<file path="src/rtl/ecdsa_pkg.sv">
// Shared types and constants for the ECDSA verify-job front end.
package ecdsa_pkg;

  typedef enum logic [1:0] {
    IDLE    = 2'd0,
    COLLECT = 2'd1,
    PRESENT = 2'd2
  } state_e;

  localparam logic [7:0] ECDSA_JOB_MAGIC = 8'hEC;
  localparam logic [7:0] OP_VERIFY       = 8'h01;

  localparam int unsigned ERR_CNT_W = 16;

  // Increment that sticks at all-ones.
  function automatic logic [ERR_CNT_W-1:0] sat_inc(input logic [ERR_CNT_W-1:0] v);
    return (v == '1) ? v : v + ERR_CNT_W'(1);
  endfunction

endpackage

</file>
<file path="src/rtl/ecdsa_job_unpacker.sv">
// Assembles header + payload beats from the CDC FIFO into one wide ECDSA verify job,
// rejecting headers with a bad magic byte and holding the FIFO off while a job is pending.
module ecdsa_job_unpacker
  import ecdsa_pkg::*;
#(
  parameter int unsigned WIDTH      = 128,
  parameter int unsigned FIELD_W    = 256,
  parameter int unsigned NUM_FIELDS = 5,
  parameter logic [7:0]  MAGIC      = ECDSA_JOB_MAGIC
) (
  input  logic                          clk,
  input  logic                          rst_n,
  input  logic [WIDTH-1:0]              in_tdata,
  input  logic                          in_tvalid,
  output logic                          in_tready,
  output logic [NUM_FIELDS*FIELD_W-1:0] job_tdata,
  output logic [7:0]                    job_opcode,
  output logic                          job_tvalid,
  input  logic                          job_tready,
  output logic [ERR_CNT_W-1:0]          err_cnt
);

  localparam int unsigned BPF           = FIELD_W / WIDTH;
  localparam int unsigned PAYLOAD_BEATS = NUM_FIELDS * BPF;
  localparam int unsigned CNT_W         = (PAYLOAD_BEATS > 1) ? $clog2(PAYLOAD_BEATS) : 1;
  localparam logic [CNT_W-1:0] LAST_BEAT = CNT_W'(PAYLOAD_BEATS - 1);

  state_e                 state_q;
  logic [CNT_W-1:0]       beat_cnt_q;
  logic [WIDTH-1:0]       slot_q [PAYLOAD_BEATS];
  logic [7:0]             opcode_q;
  logic                   job_tvalid_q;
  logic                   in_tready_q;
  logic [ERR_CNT_W-1:0]   err_cnt_q;
  logic                   beat_acc;

  assign beat_acc = in_tvalid & in_tready_q;

  // Header check, payload capture into beat-indexed slots, and job hand-off.
  always_ff @(posedge clk) begin
    if (!rst_n) begin
      state_q      <= IDLE;
      beat_cnt_q   <= '0;
      opcode_q     <= '0;
      job_tvalid_q <= 1'b0;
      in_tready_q  <= 1'b0;
      err_cnt_q    <= '0;
      for (int i = 0; i < int'(PAYLOAD_BEATS); i++) begin
        slot_q[i] <= '0;
      end
    end else begin
      unique case (state_q)
        IDLE: begin
          in_tready_q <= 1'b1;
          if (beat_acc) begin
            if (in_tdata[WIDTH-1 -: 8] == MAGIC) begin
              opcode_q   <= in_tdata[7:0];
              beat_cnt_q <= '0;
              state_q    <= COLLECT;
            end else begin
              err_cnt_q <= sat_inc(err_cnt_q);
            end
          end
        end
        COLLECT: begin
          in_tready_q <= 1'b1;
          if (beat_acc) begin
            slot_q[beat_cnt_q] <= in_tdata;
            if (beat_cnt_q == LAST_BEAT) begin
              state_q      <= PRESENT;
              job_tvalid_q <= 1'b1;
              in_tready_q  <= 1'b0;
            end else begin
              beat_cnt_q <= beat_cnt_q + CNT_W'(1);
            end
          end
        end
        PRESENT: begin
          in_tready_q <= 1'b0;
          if (job_tready) begin
            job_tvalid_q <= 1'b0;
            in_tready_q  <= 1'b1;
            state_q      <= IDLE;
          end
        end
        default: begin
          state_q      <= IDLE;
          job_tvalid_q <= 1'b0;
          in_tready_q  <= 1'b0;
        end
      endcase
    end
  end

  // Slot k carries beat k, so each field is low beat first.
  for (genvar k = 0; k < int'(PAYLOAD_BEATS); k++) begin : g_pack
    assign job_tdata[k*WIDTH +: WIDTH] = slot_q[k];
  end

  assign in_tready  = in_tready_q;
  assign job_opcode = opcode_q;
  assign job_tvalid = job_tvalid_q;
  assign err_cnt    = err_cnt_q;

endmodule
</file>
<file path="config.mk">
export PLATFORM = ihp-sg13g2
export DESIGN_NAME = ecdsa_job_unpacker
export DESIGN_NICKNAME = d
export VERILOG_FILES = /design/src/rtl/ecdsa_pkg.sv /design/src/rtl/ecdsa_job_unpacker.sv
export SDC_FILE = /design/constraint.sdc
export NUM_CORES = 1
export LEC_CHECK = 0
export ABC_AREA = 1
export ABC_CLOCK_PERIOD_IN_PS = 1880
export BUFFER_PORTS_ARGS = -buffer_cell sg13g2_buf_2
export CAP_MARGIN = 20
export CORE_MARGIN = 20
export CORE_UTILIZATION = 30
export CTS_CLUSTER_DIAMETER = 50
export DETAILED_ROUTE_END_ITERATION = 10
export GPL_TIMING_DRIVEN = 0
export PLACE_DENSITY = 0.61
export SLEW_MARGIN = 20
export SYNTH_ARGS = -nofsm -noshare
export SYNTH_HDL_FRONTEND = slang
export SYNTH_SLANG_ARGS = --single-unit
</file>
<file path="constraint.sdc">
create_clock -name clk -period 1.88 [get_ports clk]
set_input_delay 0 -clock clk [delete_from_list [all_inputs] [get_ports clk]]
set_output_delay 0 -clock clk [all_outputs]
set_load 0.02 [all_outputs]
</file>
==> results of run 1 <==
stage by stage:
step / instances / setup WS (ps) / TNS, ps
final: 8743 / -1.35 / -1.35
after CTS: 8675 / -92.7 / -216
after floorplan: 6164 / 185 / 0
after global routing: 8735 / -57.9 / -2120
after global placement: 7601 / -871 / -432480
after detailed placement: 7979 / -1160 / -692650
cells in the mapped netlist:
library cell / n / area share
dfrbpq_1: 1312 / 0.68
o21ai_1: 1297 / 0.12
nand3_1: 786 / 0.076
nand2_1: 547 / 0.042
inv_1: 275 / 0.016
buf_2: 227 / 0.022
buf_1: 167 / 0.013
nor2_1: 141 / 0.011
a21oi_1: 18 / 0.0017
nor2_2: 16 / 0.0018
buf_4: 13 / 0.0020
xnor2_1: 11 / 0.0017
nand2_2: 8 / 0.00092
a21oi_2: 4 / 0.00062
nand4_1: 4 / 0.00046
buf_8: 3 / 0.00075
nand2b_1: 3 / 0.00029
nor3_1: 3 / 0.00029
nor3_2: 3 / 0.00052
a22oi_1: 2 / 0.00023
buf_16: 2 / 0.00096
nand3b_1: 2 / 0.00027
nor4_1: 2 / 0.00023
a21o_1: 1 / 0.00013
a221oi_1: 1 / 0.00015
and2_1: 1 / 0.000096
inv_16: 1 / 0.00037
inv_2: 1 / 0.000077
nor2b_1: 1 / 0.000096
tiehi: 1 / 0.000077
state kept, by name (all words and copies together) (netlist names):
register and flops:
state_q 2, job_tvalid 1, err_cnt 16, in_tready 1
job_opcode 8, beat_cnt_q 4, slot_q 1280
worst register-to-register path, stage by stage (launching register included):
cell and delay [ps]:
dfrbpq_1 160, buf_1 110, nand3_1 140, o21ai_1 160, buf_1 100, nand3_1 110, buf_1 100, and2_2 120
buf_8 110, buf_4 120, buf_4 150, buf_2 120, buf_2 130, o21ai_1 120
area by class of cell:
cell class | instances | area share
buffer | 408 | 0.0317
sequential | 1312 | 0.450
clock inverter | 91 | 0.00466
clock buffer | 383 | 0.117
tie | 1312 | 0.0666
inverter | 277 | 0.0116
timing repair buffer | 2101 | 0.145
multi-input combinational | 2851 | 0.174
antenna | 8 | 0.000305
cell families after synthesis:
logic type | share of synthesized area
buf+inv | 0.0548
simple gates | 0.134
other cells | 0.0000770
flops | 0.682
compound gates | 0.128
xor+xnor | 0.00169
metal layers:
layer | global-route usage | share of wire | up-vias | wire length, µm
Metal1 | - | - | 23875 | -
Metal2 | 0.307 | 0.47 | 25047 | 188000
Metal3 | 0.241 | 0.48 | 2030 | 194000
Metal4 | 0.00696 | 0.049 | 79 | 19700
Metal5 | 0.00207 | 0.0056 | - | 2250
path summary, 6_finish.rpt:
kind / slack (ps) / startpoint / to
max: -1 / beat_cnt_q[3]$_SDFFE_PN0P_ / slot_q[9][61]$_DFFE_PP_
min: 160 / rst_n / job_opcode[7]$_SDFFE_PN0P_
max reg2reg: -1 / beat_cnt_q[3]$_SDFFE_PN0P_ / slot_q[9][61]$_DFFE_PP_
min reg2reg: 290 / slot_q[2][98]$_SDFFCE_PN0P_ / slot_q[2][98]$_SDFFCE_PN0P_
power by group through the flow:
stage	registers, µW	clock network, µW	logic [µW]
after floorplan	38200	0	629
final	37900	40300	1670
after global placement	38200	0	1100
after CTS	37900	40100	1490
after global routing	37900	41400	1820
after detailed placement	38200	0	1230
what timing repair did:
| item | 4_1_cts | 5_1_grt |
|---|---|---|
| endpoints found under the setup margin | 1202 | 761 |
| gates resized for setup | 209 | 160 |
| pin swaps | 9 | 16 |
| endpoints found under the hold margin | 1029 | 85 |
| setup buffers | 56 | 30 |
| hold buffers | 170 | 50 |
==> impl_metrics.yaml, run 1 <==
critical_path:
  path_cells: "buf_1 -> nand3_1 -> o21ai_1 -> buf_1 -> nand3_1 -> buf_1 -> and2_2 -> buf_8 -> buf_4 -> buf_4 -> buf_2 -> buf_2 -> o21ai_1"
  end_kind: "register"
  slowest_stage: "dfrbpq_1"
  critPathTopFamily: "buffers and inverters"
  path_depth: 13
  cp.required_ps: 2200
  crit_buf_inv: 8
  cp_common_cell: "buf_1"
  critical_path_class: "register to register"
  startpoint_type: "register"
  slowest_delay_ps: 160
  rr_worst_depth: 13
  worst-path-max-fanout: 8
  cp.arrival_ps: 2200
synthesis:
  ys_seq_area_frac: 0.682
  yosysWarnings: 1
  ys_types: 30
  synth_seq_cells: 1312
  postSynthCellCount: 4853
  syn_avg_cell_area_um2: 19.4
  syn_area_um2: 94200
routing:
  routed_wl_um: 403000
  drt_iter0_markers: 4167
  drc: 0
  drtPass1Iterations: 5
  vias_per_cell: 5.84
  wl_per_cell_um: 46.1
  vias: 51031
  ant_nets: 0
clocking:
  ctsLongestPathBuffers: 4
  cts_inserted_buffers: 310
  htreeDepth: 6
  cts_tree: "done"
  clockRootBuffer: "buf_16"
  clkTransAtPathRegs_ps: 20
  clock_latency_ps: 470
  clock_sinks: 1312
floorplanning:
  row_count: 147
  coreArea_um2: 311000
  dieWidth_um: 600
  start_util: 0.303
  dieArea_um2: 361000
  dieHeight_um: 600
  io_pins: 1438
  nWellTaps: 0
placed_design:
  hpwl_um: 327000
  gp_congestion: 0.645
  placed_area_um2: 120000
  io_buffers: 1437
power_and_ir_drop:
  seqPwrFrac: 0.474
  netSwitchingFraction: 0.161
  p_int_uw: 67000
  pwr-share-clk: 0.505
  p_switching_uw: 12800
  p_total_uw: 79900
  ir_worst_vdd_mv: 14.2
  p_leak_uw: 11.6
  p_per_area_nw_per_um2: 559
  comb_power_share: 0.021
cells_and_area:
  design_area_um2: 143000
  seq_area_um2: 64300
  nNetsFinal: 8705
  nFillCells: 18042
  layout_common_cells: "1676 x buf_2, 1312 x tiehi, 1307 x dfrbpq_1"
  drive_above_1_share: 0.269
  final_common_cell: "buf_2"
  multi_input_area_um2: 24900
  synthToLayoutAreaGrowth_pct: 51.7
  fin_util: 0.459
sta:
  setup_slack_ps: -1.35
  drv_fanout: 3
  whs_ps: 158
  tightest_slew_ps: 804
  setup_viol: 1
  hold_violations: 0
  worst_clock_skew_ps: 31.0
  timing.final.crit_share: 1.00
  min_period_ps: 1880
  fmax_mhz: 532
  relSlewSlack: 0.679
  rsz0062_at_grt: "true"
  final_max_slew_viol_count: 0
status:
  violations: "max-fanout violations, negative setup slack"
  status: "finished with violations"
min_path:
  worstHoldPathCells: 6
  hp-class: "primary input to register"
global_routing:
  antenna_found_initial: 13
  grt_pass1_vias: 49735
  grt_max_degree: 17
  grt_first_pass_wirelength_um: 524000
  grt_usage: 0.138
  grt.overflow.total: 0
flow_run:
  drv_cap: 0
No activity file was read; power rests on OpenSTA's default activity.
==> inputs of run 2 (changes only) <==
--- a/config.mk
+++ b/config.mk
@@ -6,7 +6,7 @@
 export NUM_CORES = 1
 export LEC_CHECK = 0
 export ABC_AREA = 1
-export ABC_CLOCK_PERIOD_IN_PS = 1880
+export ABC_CLOCK_PERIOD_IN_PS = 2300
 export BUFFER_PORTS_ARGS = -buffer_cell sg13g2_buf_2
 export CAP_MARGIN = 20
 export CORE_MARGIN = 20
@@ -15,7 +15,6 @@
 export DETAILED_ROUTE_END_ITERATION = 10
 export GPL_TIMING_DRIVEN = 0
 export PLACE_DENSITY = 0.61
-export SLEW_MARGIN = 20
 export SYNTH_ARGS = -nofsm -noshare
 export SYNTH_HDL_FRONTEND = slang
 export SYNTH_SLANG_ARGS = --single-unit
==> constraint.sdc (replaced) <==
create_clock -name clk -period 2.3 [get_ports clk]
set_input_delay 0 -clock clk [delete_from_list [all_inputs] [get_ports clk]]
set_output_delay 0 -clock clk [all_outputs]
set_load 0.02 [all_outputs]
==> run 2 against run 1 <==
Effect of this change:
- the run ends with max-fanout violations unresolved
- clock power decreased by 18%
- hold slack improved by 4.9 ps
- highest routed layer unchanged
- first-iteration DRC count decreased by 3.6%
- worst setup slack improved by 100 ps
- core utilization decreased by 0.70 points
- clock skew increased by 4.3 ps
- non-clock buffer count decreased by 61
- die area unchanged
- critical endpoint is now job_opcode[4]$_SDFFE_PN0P_
- total power decreased by 18%
==> impl_metrics.yaml, run 2 (synthesized netlist as in run 1, its figures left out) <==
status:
  status: "finished with violations"
  violations: "max-fanout violations"
cells_and_area:
  layoutNonFillerInstCount: 8682
  layout_common_cells: "1677 x buf_2, 1312 x dfrbpq_1, 1312 x tiehi"
  drive_above_1_share: 0.253
  fin_util: 0.452
  synthToLayoutAreaGrowth_pct: 49.3
  largest_reg_flops: 1280
  regMostFlops: "slot_q"
  nNetsFinal: 8644
  design_area_um2: 141000
  final_common_cell: "buf_2"
routing:
  wl_per_cell_um: 46.2
  wl_metal4_um: 19700
  drc: 0
  drt_iter0_markers: 4019
  vias: 50630
  routed_wl_um: 401000
  metal2_length_um: 186000
  ant_nets: 0
  highest-signal-layer: "Metal5"
  metal3WireLength_um: 194000
  vias_per_cell: 5.83
  drtPass1Iterations: 5
critical_path:
  rrSetupSlack_ps: 160
  rr_worst_depth: 11
  startpoint: "rst_n"
  startpoint_type: "primary input"
  end_kind: "register"
  worst-path-max-fanout: 8
  critical_path_class: "primary input to register"
  cp.arrival_ps: 2520
  r2r_start: "state_q[0]$_SDFFE_PN0P_"
  timing.rr.end: "slot_q[2][96]$_SDFFCE_PN0P_"
  cp.required_ps: 2620
sta:
  timing.final.crit_share: 0.956
  setup_slack_ps: 102
  tightest_slew_ps: 782
  rsz0062_at_grt: "false"
  hold_violations: 0
  whs_ps: 163
  worst_clock_skew_ps: 35.3
  relSlewSlack: 0.688
  min_period_ps: 2200
  setup_viol: 0
  drv_fanout: 3
  final_max_slew_viol_count: 0
  fmax_mhz: 455
floorplanning:
  row_count: 147
  coreArea_um2: 311000
  nWellTaps: 0
  dieArea_um2: 361000
  start_util: 0.303
  io_pins: 1438
  dieHeight_um: 600
  dieWidth_um: 600
power_and_ir_drop:
  p_leak_uw: 11.7
  p_int_uw: 54700
  pwr-share-clk: 0.506
  ir_worst_vdd_mv: 11.5
  p_per_area_nw_per_um2: 463
  seqPwrFrac: 0.475
  comb_power_share: 0.020
  p_switching_uw: 10500
  netSwitchingFraction: 0.161
clocking:
  cts_tree: "done"
  clock_sinks: 1312
  cts_inserted_buffers: 310
  htreeDepth: 6
  clock_latency_ps: 470
  ctsLongestPathBuffers: 4
  clkTransAtPathRegs_ps: 20
  clockRootBuffer: "buf_16"
global_routing:
  grt_pass1_vias: 49474
  antenna_found_initial: 19
  grt_usage: 0.137
  grt.overflow.total: 0
  grt_max_degree: 17
  grt_first_pass_wirelength_um: 521000
placed_design:
  dp_cells: 7979
  dp_slack_ps: -739
  placed_area_um2: 120000
  io_buffers: 1437
  hpwl_um: 327000
  gp_congestion: 0.645
min_path:
  worstHoldPathCells: 4
  min_to: "slot_q[7][120]$_SDFFCE_PN0P_"
  hp-class: "primary input to register"
  min_from: "in_tdata[120]"
flow_run:
  drv_cap: 0
-- run 2: cell types whose count changed in the layout (fill, tap and decap cells not counted), sizes merged --
| cell | delta |
|---|---|
| buf | -61 |
-- run 2: cell type report --
class,instances,area (µm²)
fill,18190,171000
clock buffer,383,16700
inverter,277,1550
sequential,1312,64300
antenna,8,43.5
clock inverter,91,666
timing repair buffer,2036,19500
tie,1312,9520
buffer,412,3670
multi-input combinational,2851,24800
-- run 2: layer usage --
layer,global-route usage,vias to the layer above
Metal1,-,23749
Metal2,0.306,24758
Metal3,0.240,2056
Metal4,0.00664,67
Metal5,0.00189,-
-- run 2: critical path, stage by stage --
cell	delay, ps
dlygate4sd3_1	400
buf_2	100
buf_1	120
buf_1	120
buf_1	240
buf_1	460
buf_1	250
buf_1	250
o21ai_1	90
a21oi_1	90
dlygate4sd3_1	380
-- run 2: power by group through the flow --
stage	logic, µW	registers (µW)	clock network (µW)
floorplan	514	31200	0
global placement	900	31200	0
detailed placement	1000	31200	0
CTS	1180	30900	32800
global route	1410	30900	33900
finish	1290	30900	33000
-- run 2: timing repair --
item	in CTS	in global routing
endpoints found under the hold margin	925	82
setup buffers	1	1
endpoints found under the setup margin	944	230
pin swaps	1	1
gates resized for setup	33	25
hold buffers	171	49
-- run 2: through the flow --
step | power (µW) | TNS [ps]
2_1_floorplan | 31700 | 0
3_3_place_gp | 32100 | -37210
3_5_place_dp | 32200 | -245890
4_1_cts | 64900 | 0
5_1_grt | 66200 | 0
6_report | 65200 | 0
-- run 2: worst max-delay path by stage --
stage | depth (start not counted) | to | slack (ps)
final | 11 | job_opcode[4]$_SDFFE_PN0P_ | 100
after floorplan | 15 | err_cnt[6]$_SDFFE_PN0P_ | 610
after global routing | 13 | slot_q[6][77]$_SDFFCE_PN0P_ | 5
after CTS | 13 | slot_q[3][101]$_SDFFCE_PN0P_ | 2
after global placement | 9 | slot_q[4][95]$_SDFFCE_PN0P_ | -450
after detailed placement | 11 | slot_q[1][95]$_SDFFCE_PN0P_ | -740
==> inputs of run 3 (changes only) <==
--- a/config.mk
+++ b/config.mk
@@ -9,6 +9,7 @@
 export ABC_CLOCK_PERIOD_IN_PS = 2300
 export BUFFER_PORTS_ARGS = -buffer_cell sg13g2_buf_2
 export CAP_MARGIN = 20
+export CORE_ASPECT_RATIO = 0.6
 export CORE_MARGIN = 20
 export CORE_UTILIZATION = 30
 export CTS_CLUSTER_DIAMETER = 50
==> run 3 against run 2 <==
Effect of this change:
- the flow now finishes without violations
- fmax is 1.6% higher
- die area rose by 0.41%
- cell count is 3.2% lower
- cell area shrank 5.1%
- sequential power hardly changed
- non-clock buffer count shrank 86
- sequential share of layout area rose by 2.4 points
- global-route usage fell by 0.32 points
- hold slack better by 18 ps
- wire length fell by 1.6%
- worst setup slack better by 34 ps
- largest cell class unchanged
==> impl_metrics.yaml, run 3 (synthesized netlist as in run 1, its figures left out) <==
status:
  status: "complete, no violations"
cells_and_area:
  final_common_cell: "buf_2"
  regMostFlops: "slot_q"
  synthToLayoutAreaGrowth_pct: 41.8
  nNetsFinal: 8472
  largest_reg_flops: 1280
  layout_common_cells: "1675 x buf_2, 1312 x dfrbpq_1, 1312 x tiehi"
  drive_above_1_share: 0.245
critical_path:
  startpoint: "state_q[0]$_SDFFE_PN0P_"
  path_cells: "inv_1 -> nor3_1 -> nand2_1 -> buf_2 -> nor3_2 -> buf_8 -> nand2_1 -> buf_2 -> buf_2 -> buf_2 -> buf_2 -> buf_1 -> o21ai_1"
  slowest_stage: "buf_2"
  rr_worst_depth: 13
  timing.rr.end: "slot_q[6][121]$_SDFFCE_PN0P_"
  r2r_start: "state_q[0]$_SDFFE_PN0P_"
  cp.required_ps: 2560
  slowest_delay_ps: 210
  cp.arrival_ps: 2420
  end_kind: "register"
  cp_common_cell: "buf_2"
  rrSetupSlack_ps: 140
  worst-path-max-fanout: 8
  critical_path_class: "register to register"
  crit_end: "slot_q[6][121]$_SDFFCE_PN0P_"
  startpoint_type: "register"
floorplanning:
  dieArea_um2: 362000
  coreArea_um2: 312000
  dieWidth_um: 764
  dieHeight_um: 474
  nWellTaps: 0
  start_util: 0.302
  io_pins: 1438
  row_count: 114
clocking:
  clock_latency_ps: 400
  clock_sinks: 1312
  clockRootBuffer: "buf_16"
  clkTransAtPathRegs_ps: 30
  cts_tree: "done"
  htreeDepth: 5
  cts_inserted_buffers: 224
  ctsLongestPathBuffers: 4
global_routing:
  grt_first_pass_wirelength_um: 514000
  grt.overflow.total: 0
  grt_pass1_vias: 49136
  grt_most_used_layer: "Metal2"
  metal3_usage: 0.238
  grt_usage: 0.134
  metal2_usage: 0.298
  antenna_found_initial: 10
  grt_max_degree: 9
  grt_util_metal4: 0.00648
routing:
  vias_per_cell: 5.79
  vias: 48697
  routed_wl_um: 395000
  ant_nets: 0
  wl_per_cell_um: 47.0
  drc: 0
  wl_metal4_um: 16500
  drt_iter0_markers: 3418
  metal3WireLength_um: 191000
  drtPass1Iterations: 5
  metal2_length_um: 188000
sta:
  setup_slack_ps: 136
  worst_clock_skew_ps: 14.0
  fmax_mhz: 462
  setup_viol: 0
  timing.final.crit_share: 0.941
  final_max_slew_viol_count: 0
  relSlewSlack: 0.684
  tightest_slew_ps: 792
  tns_ps: 0
  min_period_ps: 2160
  hold_violations: 0
  drv_fanout: 0
power_and_ir_drop:
  p_total_uw: 55800
  ir_worst_vdd_mv: 11.0
  p_leak_uw: 12.0
  p_per_area_nw_per_um2: 417
flow_run:
  drv_cap: 0
min_path:
  hp-class: "primary input to register"
  min_from: "in_tdata[13]"
placed_design:
  dp_slack_ps: -772
  gp_congestion: 0.621
  hpwl_um: 328000
  io_buffers: 1437
## run 3: changes by cell type in the layout (fill, tap and decap cells not counted), sizes merged
cell and delta:
antennanp -7, buf -128, dlygate4sd3 -88, inv -53
## run 3: cell type report
| cell class | instances | area, µm² |
|---|---|---|
| Timing Repair Buffer | 1950 | 18100 |
| Clock inverter | 38 | 267 |
| Fill cell | 18648 | 178000 |
| Buffer | 412 | 3740 |
| Tie cell | 1312 | 9520 |
| Sequential cell | 1312 | 64300 |
| Clock buffer | 253 | 11200 |
| Antenna cell | 1 | 5.44 |
| Inverter | 277 | 1580 |
| Multi-Input combinational cell | 2851 | 24800 |
## run 3: how the worst min path moves through the flow
stage | depth (start not counted) | endpoint | slack (ps)
floorplan | 2 | in_tready$_SDFF_PN0_ | 110
global placement | 3 | in_tready$_SDFF_PN0_ | 190
detailed placement | 3 | in_tready$_SDFF_PN0_ | 190
CTS | 4 | slot_q[7][11]$_SDFFCE_PN0P_ | 30
global route | 4 | slot_q[8][11]$_SDFFCE_PN0P_ | 60
finish | 4 | slot_q[7][13]$_SDFFCE_PN0P_ | 180
## run 3: critical path, delay by kind of cell (launching register included)
| kind | cells | cell delay [ps] |
|---|---|---|
| buffers and inverters | 8 | 1250 |
| AOI/OAI and AO/OA | 1 | 140 |
| and+or+nand+nor | 4 | 450 |
| DFF | 1 | 190 |
## run 3: timing repair
action	CTS	global route
setup endpoints to repair	1115	589
pin swaps	2	3
hold endpoints to repair	577	0
cloned	0	0
hold buffers	132	0
gates resized for setup	49	56
setup buffers	3	2
## run 3: layer usage
layer / share of wire / vias to the layer above
Metal4: 0.042 / 35
Metal1: - / 23264
Metal5: 0.0011 / -
Metal3: 0.48 / 1538
Metal2: 0.47 / 23860
## run 3: through the flow
step	std cells	util	hold WS, ps	instance area [µm²]
floorplan	6164	-	114	104000
global placement	7601	0.375	194	117000
detailed placement	7977	0.383	192	120000
CTS	8403	0.428	31.8	133000
global route	8405	0.429	58.3	134000
finish	8406	0.429	181	134000
## run 3: where the power goes
group          internal, µW  switching [µW]
combinational           324             890
sequential            30900            8.09
clock                 15700            7880
